**src/rtl/slice_sequencer.sv**
```systemverilog
// slice_sequencer: round-robin sharing of one SW-bit slice unit between two
// requesters. The winner's operand pair is captured and sent through the
// slice unit one slice per cycle. The assembled result comes back on C with a
// one-cycle VLD pulse, and VID names the requester that owns it.
//
// state | meaning
// ------+---------------------------------------------------------------
// IDLE  | no operation in flight; arbitrate on every edge
// RUN   | slice K of the captured operands is on SA/SB, SC is collected
// DONE  | C/VID were just loaded, VLD high; arbitrate again (no bubble)
module slice_sequencer #(
   parameter int SW     = 41,
   parameter int NSLICE = 3
) (
   input  logic                   CK,
   input  logic                   RN,
   input  logic                   REQ0,
   input  logic                   REQ1,
   input  logic [SW*NSLICE-1:0]   A0,
   input  logic [SW*NSLICE-1:0]   B0,
   input  logic [SW*NSLICE-1:0]   A1,
   input  logic [SW*NSLICE-1:0]   B1,
   output logic                   GNT0,
   output logic                   GNT1,
   output logic [SW-1:0]          SA,
   output logic [SW-1:0]          SB,
   input  logic [SW-1:0]          SC,
   output logic [SW*NSLICE-1:0]   C,
   output logic                   VLD,
   output logic                   VID
);

   localparam int W  = SW * NSLICE;
   localparam int KW = (NSLICE > 1) ? $clog2(NSLICE) : 1;
   localparam logic [KW-1:0] K_LAST = KW'(NSLICE - 1);

   typedef enum logic [1:0] {
      ST_IDLE = 2'd0,
      ST_RUN  = 2'd1,
      ST_DONE = 2'd2
   } state_t;

   state_t          state_q, state_d;
   logic [KW-1:0]   k_q, k_d;
   logic            last_q, last_d;
   logic            own_q, own_d;
   logic [W-1:0]    opa_q, opa_d;
   logic [W-1:0]    opb_q, opb_d;
   logic [W-1:0]    acc_q, acc_d;
   logic [W-1:0]    c_q, c_d;
   logic            vid_q, vid_d;
   logic            gnt0_q, gnt0_d;
   logic            gnt1_q, gnt1_d;
   logic            vld_q, vld_d;

   logic            req_any;
   logic            win;
   int              slice_base;

   // Arbitration: a lone requester wins; on a tie the one not granted last wins.
   always_comb begin
      req_any    = REQ0 | REQ1;
      win        = (REQ0 && REQ1) ? ~last_q : REQ1;
      slice_base = int'(k_q) * SW;
   end

   // Next-state logic: slice stepping, result assembly and operand capture.
   always_comb begin
      state_d = state_q;
      k_d     = k_q;
      last_d  = last_q;
      own_d   = own_q;
      opa_d   = opa_q;
      opb_d   = opb_q;
      acc_d   = acc_q;
      c_d     = c_q;
      vid_d   = vid_q;
      gnt0_d  = 1'b0;
      gnt1_d  = 1'b0;
      vld_d   = 1'b0;

      case (state_q)
         ST_RUN: begin
            acc_d[slice_base +: SW] = SC;
            if (k_q == K_LAST) begin
               // acc_d already holds the lower slices plus SC in the top slice
               c_d     = acc_d;
               vid_d   = own_q;
               vld_d   = 1'b1;
               state_d = ST_DONE;
            end else begin
               k_d = k_q + 1'b1;
            end
         end
         ST_IDLE, ST_DONE: begin
            if (req_any) begin
               opa_d   = win ? A1 : A0;
               opb_d   = win ? B1 : B0;
               own_d   = win;
               last_d  = win;
               k_d     = '0;
               gnt0_d  = ~win;
               gnt1_d  = win;
               state_d = ST_RUN;
            end else begin
               state_d = ST_IDLE;
            end
         end
         default: begin
            state_d = ST_IDLE;
            k_d     = '0;
         end
      endcase
   end

   // State and datapath registers with synchronous active-low reset.
   always_ff @(posedge CK) begin
      if (!RN) begin
         state_q <= ST_IDLE;
         k_q     <= '0;
         last_q  <= 1'b1;
         own_q   <= 1'b0;
         opa_q   <= '0;
         opb_q   <= '0;
         acc_q   <= '0;
         c_q     <= '0;
         vid_q   <= 1'b0;
         gnt0_q  <= 1'b0;
         gnt1_q  <= 1'b0;
         vld_q   <= 1'b0;
      end else begin
         state_q <= state_d;
         k_q     <= k_d;
         last_q  <= last_d;
         own_q   <= own_d;
         opa_q   <= opa_d;
         opb_q   <= opb_d;
         acc_q   <= acc_d;
         c_q     <= c_d;
         vid_q   <= vid_d;
         gnt0_q  <= gnt0_d;
         gnt1_q  <= gnt1_d;
         vld_q   <= vld_d;
      end
   end

   // Slice operands go to the shared unit only while running; zero otherwise.
   always_comb begin
      SA = '0;
      SB = '0;
      if (state_q == ST_RUN) begin
         SA = opa_q[slice_base +: SW];
         SB = opb_q[slice_base +: SW];
      end
   end

   assign GNT0 = gnt0_q;
   assign GNT1 = gnt1_q;
   assign C    = c_q;
   assign VLD  = vld_q;
   assign VID  = vid_q;

endmodule

```
**config.mk**
```make
export PLATFORM = ihp-sg13g2
export DESIGN_NAME = slice_sequencer
export DESIGN_NICKNAME = d
export VERILOG_FILES = /design/src/rtl/slice_sequencer.sv
export SDC_FILE = /design/constraint.sdc
export NUM_CORES = 1
export LEC_CHECK = 0
export ABC_AREA = 1
export BUFFER_PORTS_ARGS = -buffer_cell sg13g2_buf_2
export CORE_ASPECT_RATIO = 0.75
export CORE_MARGIN = 35
export CORE_UTILIZATION = 30
export DETAILED_ROUTE_END_ITERATION = 16
export PLACE_DENSITY = 0.54
export SLEW_MARGIN = 20
export SYNTH_ARGS = -nofsm -noshare
export SYNTH_HDL_FRONTEND = slang
export SYNTH_SLANG_ARGS = --single-unit
```
**constraint.sdc**
```tcl
create_clock -name CK -period 0.92 [get_ports CK]
set_input_delay 0.184 -clock CK [delete_from_list [all_inputs] [get_ports CK]]
set_output_delay 0.184 -clock CK [all_outputs]
set_load 0.01 [all_outputs]
```
==> metrics, run 1 <==
Chip Height 415 um; PnR Total Power 59,600 uW; failing checks max-fanout violations, negative setup slack; synthesized flop and latch total 461; Pleak 5.75 uW; CTS tree built; DR WL Metal3 85,400 um; Slowest cell on crit path dfrbpq_2; first-pass GRT wire length 224,000 um; Ys Warns 1; Synth Flop Type dfrbpq_1; wire per inst 32.8 um; share of the synthesized area in the top cell type 0.475; post-synth top area cell dfrbpq_1; Placed Area 62,000 um2; vias in the first global route 28.3k; CTS H-tree lvls 4; Vias 27.0k; Crit Path Category reg -> out; final setup fails 541; width of the die 530 um; crit-path leading delay family buffers and inverters; initial DRC count 1,198; Hold Violations, Final 0; number of fill cells 9,168; sequential area share after synthesis 0.475; Internal 47,700 uW; fin crit period 1500 ps; Port Buffer Count 745; Flop pwr share 0.495; Max VDD drop 0.0192 V; most used cell, CP buf_2; startpoint types flip-flop; Hold Worst Slack 120 ps; Overflow after GRT 0; multi-input logic area 21,200 um2; clock buffer depth 3; crit path cell chain buf_2 -> nor2_2 -> buf_8 -> buf_16 -> buf_1 -> a22oi_1 -> a21oi_2 -> buf_2; clk sinks 461; I/O pin total 746; Crit Path Max Fanout 6; DIE AREA 220,000 um2; crit path DAT 1310 ps; Syn Area/Cell 14.9 um2; CP max stage delay 190 ps; core area 156,000 um2; Metal2 WL 79,600 um; setup ws final -575 ps; RSZ-0062 raised after global routing yes; area grow syn2layout 57.2%; Clk pin slew, worst setup/hold paths 30 ps; Max-slew headroom 0.916; root buf cell buf_16; Register Area 22,600 um2; total CTS buffers 75; Synth area leaders dfrbpq_1, nand2_1, nor2_1; endpoint class of the critical path output port; final clock skew 47.7 ps; Final Max Tran Viols 0; measured slew at the worst slew-check pin 211 ps; Total GRT Usage 0.0914; Buf/Inv on CP 5; Metal4 routed WL 2070 um; Mapped Area 47,600 um2; FP Rows 90; pre-CTS setup slack -745 ps; Placer Congestion 0.619; Clk pwr share 0.325; final worst-path cycle share 1.63; Starting Density 0.304; Vias per Instance 5.31; initial antenna violation count 0; combinational share of power 0.180; Post-Layout Inst Area 74,800 um2; required time of the critical path 740 ps; max frequency 669 MHz; worst skew pair latency 370 ps; outcome finished with violations; nets@finish 5,615; max_cap viols 0; n_taps 0; Post-Route WL 167,000 um; switching fraction of total power 0.199; Hold Path Class in -> reg; distinct cell type count after synthesis 22; ANT nets after route 0; most frequent cells in the layout buf_2, nand2_1, tiehi, dfrbpq_1, nor2_1; share of layout cells above drive strength 1 0.321; pin count of the biggest net entering global routing 17; Power Dens Cells 797 nW/um2; Gate Count Post-Synth 3,185; setup TNS -126,170 ps; pins over their fanout limit 2; drt pass-1 iters 7; # DRC 0; detailed-placement wirelength estimate 136,000 um; Sw Pwr 11,800 uW; commonest non-fill, non-tap cell in the layout buf_2
## power by group through the flow
stage / Sequential, uW / Clock (uW) / Combinational [uW]
after global routing: 29600 / 20600 / 11500
after global placement: 29700 / 0 / 7920
after CTS: 29500 / 19600 / 8890
after detailed placement: 29700 / 0 / 7970
after floorplan: 29500 / 0 / 4650
final: 29500 / 19400 / 10700
## Yosys cell counts, types with 6 or more instances
master / count
nor2b_1: 246
dfrbpq_1: 461
buf_8: 94
buf_4: 35
buf_16: 21
o21ai_1: 323
a21oi_1: 175
a22oi_1: 122
buf_2: 109
nand2_2: 6
nor2_1: 407
nand2_1: 756
inv_1: 25
nand3_1: 270
nor3_1: 81
buf_1: 39
## through the flow
stage,cells,utilization
4_1_cts,4857,0.437
3_5_place_dp,4711,0.397
6_report,5090,0.479
3_3_place_gp,4707,0.396
2_1_floorplan,3645,-
5_1_grt,5083,0.478
## worst min-delay path, delay by kind of cell
kind	cells	cell delay, ps
simple gates	3	160
buf+inv	1	60
## flip-flops by register name, summed over array words and instances (netlist names)
name and count:
C 123, opa_q 123, opb_q 123, acc_q 82, k_q 2, state_q 2, GNT0 1, GNT1 1
VID 1, VLD 1, last_q 1, own_q 1
## layer usage
metal   vias up  part of all wire  track usage
Metal2    12400              0.48        0.189
Metal3      344              0.51        0.177
Metal5        -          0.000036            0
Metal4        2             0.012            0
Metal1    14300                 -            -
## area by class of cell
cell class / count / area share
Antenna cell: 7 / 0.000509
Tie cell: 461 / 0.0447
Inverter: 32 / 0.00323
Multi-Input combinational cell: 2393 / 0.283
Clock buffer: 82 / 0.0494
Sequential cell: 461 / 0.302
Timing Repair Buffer: 1654 / 0.317
## cells by family after synthesis
logic type | after synthesis | synth area share
and+or+nand+nor | 1773 | 0.294
AOI/OAI and AO/OA | 620 | 0.123
DFF | 461 | 0.475
buffers and inverters | 330 | 0.108
other | 1 | 0.000153
## worst paths after layout
| check | startpoint | end | slack, ps | depth (start not counted) |
|---|---|---|---|---|
| worst max-delay path | k_q[0]$_SDFFE_PN0P_ | SA[6] | -580 | 8 |
| worst min-delay path | A0[8] | opa_q[8]$_SDFFE_PN0P_ | 120 | 4 |
| worst min register to register | acc_q[5]$_SDFFE_PN0P_ | acc_q[5]$_SDFFE_PN0P_ | 280 | 2 |
| worst max register to register | state_q[1]$_SDFFE_PN0P_ | C[12]$_SDFFE_PN0P_ | -330 | 11 |
## what timing repair did
| action | in CTS | in global routing |
|---|---|---|
| endpoints found under the hold margin | 103 | 124 |
| resized for setup | 215 | 397 |
| setup endpoints to repair | 561 | 667 |
| hold buffers | 38 | 195 |
| pin swaps | 54 | 87 |
| setup buffers | 38 | 36 |
Note: power is estimated with default switching activity, not from simulation.
==> inputs of run 2 (changes only) <==
Settings changed: CORE_UTILIZATION 30 to 40, PLACE_DENSITY 0.54 to 0.68.
==> run 2 against run 1 <==
Effect of this change: the run still ends with max-fanout violations, negative setup slack unresolved; critical path type is now reg -> reg; via count down 0.28%; largest power group unchanged; non-clock buffer count decreased by 192; highest routed layer unchanged; hold slack got worse by 50 ps; routed wire length decreased by 5.8%; final cell count decreased by 3.9%; fmax shrank 0.21%.
==> metrics, run 2 (synthesis gave the netlist of run 1 again) <==
RSZ-0062 raised after global routing yes; worst skew pair latency 330 ps; Hold Violations, Final 0; Critical Path Source k_q[0]$_SDFFE_PN0P_; Port Buffer Count 745; number of fill cells 5,917; final clock skew 10.6 ps; Total GRT Usage 0.111; max_cap viols 0; Metal2 WL 77,100 um; Power Dens Cells 813 nW/um2; Metal4 routed WL 3340 um; pins over their fanout limit 1; area grow syn2layout 52.9%; clock buffer depth 3; Reg-to-Reg End C[77]$_SDFFE_PN0P_; initial antenna violation count 0; fin crit period 1500 ps; Starting Density 0.406; pre-CTS setup slack -558 ps; DR WL Metal3 77,000 um; nets@finish 5,423; required time of the critical path 1120 ps; FP Rows 78; # DRC 0; root buf cell buf_16; Clk pin slew, worst setup/hold paths 30 ps; Pleak 3.49 uW; Post-Layout Cell Count 4,891; total CTS buffers 75; wire per inst 32.2 um; setup ws final -579 ps; Crit Path Category reg -> reg; Clk pwr share 0.329; pin count of the biggest net entering global routing 17; combinational share of power 0.172; Final Max Tran Viols 0; Flop pwr share 0.499; Hold Worst Slack 69.9 ps; CP endpoint C[77]$_SDFFE_PN0P_; measured slew at the worst slew-check pin 223 ps; Max-slew headroom 0.911; share of layout cells above drive strength 1 0.344; startpoint types flip-flop; Vias 27.0k; failing checks max-fanout violations, negative setup slack; drt pass-1 iters 5; worst reg-to-reg path cell count 15; crit path DAT 1700 ps; max frequency 667 MHz; DIE AREA 173,000 um2; outcome finished with violations; vias in the first global route 27.9k; Placer Congestion 0.624; final worst-path cycle share 1.63; Hold Path Class in -> reg; clk sinks 461; n_taps 0; CTS H-tree lvls 4; ANT nets after route 0; Inst Count DP 4,697; I/O pin total 746; switching fraction of total power 0.200; first-pass GRT wire length 219,000 um; reg2reg setup slack -580 ps; Chip Height 369 um; final setup fails 543; Internal 47,300 uW; Crit Path Max Fanout 8; Overflow after GRT 0; width of the die 468 um; detailed-placement wirelength estimate 126,000 um; core area 117,000 um2; most frequent cells in the layout buf_2, nand2_1, tiehi, dfrbpq_1, nor2_1; worst r2r src k_q[0]$_SDFFE_PN0P_; CTS tree built; commonest non-fill, non-tap cell in the layout buf_2; endpoint class of the critical path flip-flop; Post-Route WL 157,000 um; Antenna diodes 0; Vias per Instance 5.51; setup TNS -162,400 ps; Sw Pwr 11,800 uW; Max VDD drop 0.0225 V; initial DRC count 1,504
## run 2: changes by cell type in the layout (fill, tap and decap cells not counted), sizes merged
cell / previous run / this run
dlygate4sd3: 233 / 11
buf: 1503 / 1533
antennanp: 7 / 0
## run 2: final cells by class
| cell class | instances | area (um2) | area share |
|---|---|---|---|
| Tie cell | 461 | 3350 | 0.0460 |
| Inverter | 32 | 198 | 0.00272 |
| Clock buffer | 82 | 3700 | 0.0508 |
| Timing Repair Buffer | 1462 | 21700 | 0.298 |
| Sequential cell | 461 | 22600 | 0.311 |
| Multi-Input combinational cell | 2393 | 21200 | 0.292 |
## run 2: critical path: stages, from the launching register on
cell and delay (ps):
dfrbpq_2 200, buf_1 80, nor2_2 100, buf_8 130, buf_8 90, buf_8 60, buf_8 60, buf_8 60
buf_8 60, buf_8 60, nand2_2 70, buf_8 100, buf_16 90, buf_16 80, nor2_2 80, nor2_2 40
## run 2: power by group through the flow
| stage | combinational (uW) | clock (uW) | sequential, uW |
|---|---|---|---|
| after floorplan | 4650 | 0 | 29500 |
| after global placement | 7490 | 0 | 29600 |
| after detailed placement | 7600 | 0 | 29700 |
| after CTS | 9700 | 19500 | 29500 |
| after global routing | 10900 | 20300 | 29600 |
| final | 10200 | 19500 | 29500 |
## run 2: repair_timing
action	CTS	global route
hold endpoints to repair	17	0
pin swaps	114	81
gates resized for setup	572	228
endpoints found under the setup margin	543	543
setup buffers	78	33
hold buffers	11	0
gates cloned	0	0
## run 2: worst min-delay path by stage
stage	cells past startpoint	end	slack (ps)	startpoint
after floorplan	2	acc_q[0]$_SDFFE_PN0P_	260	acc_q[0]$_SDFFE_PN0P_
after global placement	2	acc_q[5]$_SDFFE_PN0P_	270	acc_q[5]$_SDFFE_PN0P_
after detailed placement	2	acc_q[36]$_SDFFE_PN0P_	280	acc_q[36]$_SDFFE_PN0P_
after CTS	3	C[95]$_SDFFE_PN0P_	0.2	SC[13]
after global routing	3	C[95]$_SDFFE_PN0P_	10	SC[13]
final	3	acc_q[5]$_SDFFE_PN0P_	70	SC[5]
## run 2: per-stage QoR
| step | util | power, uW | cell area, um2 |
|---|---|---|---|
| floorplan | - | 34100 | 51200 |
| detailed placement | 0.521 | 37300 | 61100 |
| finish | 0.620 | 59100 | 72700 |
| global route | 0.620 | 60700 | 72700 |
| CTS | 0.603 | 58600 | 70700 |
| global placement | 0.520 | 37100 | 61000 |
## run 2: per-layer routing
layer	global-route usage	part of all wire	vias up
Metal1	-	-	13900
Metal4	0.000952	0.021	4
Metal5	0	0.00020	-
Metal2	0.246	0.49	12500
Metal3	0.202	0.49	589
==> inputs of run 3 (changes only) <==
Settings changed: PLACE_DENSITY 0.68 to 0.65.
Clock period 0.92 ns to 1.65 ns, I/O delays scaled along.
==> run 3 against run 2 <==
Effect of this change: the flow finishes with violations (max-fanout violations); combinational power fell by 61%; sequential power is 44% lower; clock power fell by 45%; first-iteration DRC count decreased by 4.7%; clock skew decreased by 2.5 ps; critical path depth shrank 8; global-route usage is 0.22 points lower; sequential share of layout area increased by 5.0 points; count of clock-buffer cells in the layout did not move.
==> metrics, run 3 (synthesis gave the netlist of run 1 again) <==
outcome finished with violations; failing checks max-fanout violations; total CTS buffers 75; Antenna diodes 0; # DRC 0; max frequency 622 MHz; drt pass-1 iters 4; number of fill cells 6,822; nets@finish 5,237; Crit Path Max Fanout 7; Critical Path Source k_q[1]$_SDFFE_PN0P_; vias in the first global route 27.1k; commonest non-fill, non-tap cell in the layout buf_2; first-pass GRT wire length 212,000 um; CP max stage delay 220 ps; DIE AREA 173,000 um2; Metal4 routed WL 3110 um; Flop pwr share 0.527; Hold-fix buffers, CTS 0; Hold Path Class in -> reg; fin crit period 1610 ps; clk sinks 461; Sw Pwr 6110 uW; ANT nets after route 0; pin count of the biggest net entering global routing 17; measured slew at the worst slew-check pin 226 ps; FP Rows 78; final worst-path cycle share 0.974; Placed Area 57,100 um2; crit path cell chain nor2_2 -> buf_8 -> buf_16 -> buf_8 -> a22oi_1 -> a21oi_2 -> buf_2; Pleak 3.79 uW; required time of the critical path 1320 ps; Starting Density 0.406; Metal2 WL 73,900 um; share of layout cells above drive strength 1 0.230; final clock skew 8.13 ps; initial DRC count 1,434; root buf cell buf_16; CTS H-tree lvls 4; Hold Worst Slack 204 ps; detailed-placement wirelength estimate 127,000 um; DR WL Metal3 73,400 um; n_taps 0; min-delay src SC[27]; Crit Path Category reg -> out; startpoint types flip-flop; clock buffer depth 3; Hold Violations, Final 0; worst skew pair latency 330 ps; Internal 25,000 uW; RSZ-0062 raised after global routing yes; Final Max Tran Viols 0; wire per inst 32.0 um; Port Buffer Count 745; Max VDD drop 0.0435 V; Placer Congestion 0.618; Vias per Instance 5.44; Chip Height 369 um; max_cap viols 0; I/O pin total 746; Post-Layout Inst Area 62,700 um2; final setup fails 0; Power Dens Cells 497 nW/um2; crit path DAT 1280 ps; Clk pin slew, worst setup/hold paths 30 ps; WHS Path Cells 3; most used cell, CP buf_8; area grow syn2layout 31.7%; Max-slew headroom 0.910; CTS tree built; Overflow after GRT 0; width of the die 468 um; Vias 25.6k; pins over their fanout limit 1; core area 117,000 um2; Post-Route WL 150,000 um; Clk pwr share 0.346; most frequent cells in the layout buf_2, nand2_1, tiehi, dfrbpq_1, nor2_1; combinational share of power 0.127; switching fraction of total power 0.196; Total GRT Usage 0.109; Slowest cell on crit path dfrbpq_2; worst r2r src state_q[0]$_SDFFE_PN0P_; worst reg-to-reg path cell count 10; initial antenna violation count 0; endpoint class of the critical path output port
## run 3: cell count changes in the layout (fill, tap and decap cells not counted), sizes merged
| cell | before | now |
|---|---|---|
| buf | 1533 | 1358 |
| dlygate4sd3 | 11 | 0 |
## run 3: final timing paths
path                             to  slack [ps]
min reg2reg  acc_q[22]$_SDFFE_PN0P_         280
max reg2reg      C[68]$_SDFFE_PN0P_         140
max                          SA[28]          40
min          acc_q[68]$_SDFFE_PN0P_         200
## run 3: routing by layer
layer | GRT usage | vias to the layer above | part of all wire
Metal5 | 0 | - | 0.00016
Metal2 | 0.243 | 11700 | 0.49
Metal3 | 0.196 | 417 | 0.49
Metal1 | - | 13500 | -
Metal4 | 0.000833 | 6 | 0.021
## run 3: worst max-delay path: cells and delay by family, from the launching register on
family | cells | cell delay (ps)
DFF | 1 | 220
and+or+nand+nor | 1 | 70
AOI/OAI and AO/OA | 2 | 270
buffers and inverters | 4 | 390
## run 3: stage by stage
step / cells / setup TNS (ps) / power [uW] / setup WS (ps) / utilization
detailed placement: 4591 / 0 / 20100 / 58.0 / 0.487
floorplan: 3645 / 0 / 19000 / 551 / -
CTS: 4686 / -185 / 31000 / -33.9 / 0.525
global route: 4705 / -2600 / 32100 / -82.9 / 0.534
finish: 4705 / 0 / 31100 / 42.4 / 0.534
global placement: 4591 / 0 / 20100 / 51.7 / 0.487
## run 3: timing repair
action                                 CTS  global route
setup endpoints to repair               82           156
endpoints found under the hold margin    0             0
pin swaps                               18            47
setup buffers                           14            21
resized for setup                      110           110
## run 3: cell type report
type / instances / area, um2 / share of cell area
Sequential cell: 461 / 22600 / 0.360
Clock buffer: 82 / 3700 / 0.0590
Timing Repair Buffer: 1276 / 12700 / 0.203
Multi-Input combinational cell: 2393 / 20100 / 0.321
Inverter: 32 / 198 / 0.00316
Tie cell: 461 / 3350 / 0.0534
## run 3: power groups by stage
stage | Clock, uW | Sequential (uW) | Combinational (uW)
floorplan | 0 | 16400 | 2550
global placement | 0 | 16500 | 3560
detailed placement | 0 | 16500 | 3600
CTS | 10800 | 16400 | 3750
global route | 11300 | 16500 | 4360
finish | 10800 | 16400 | 3950
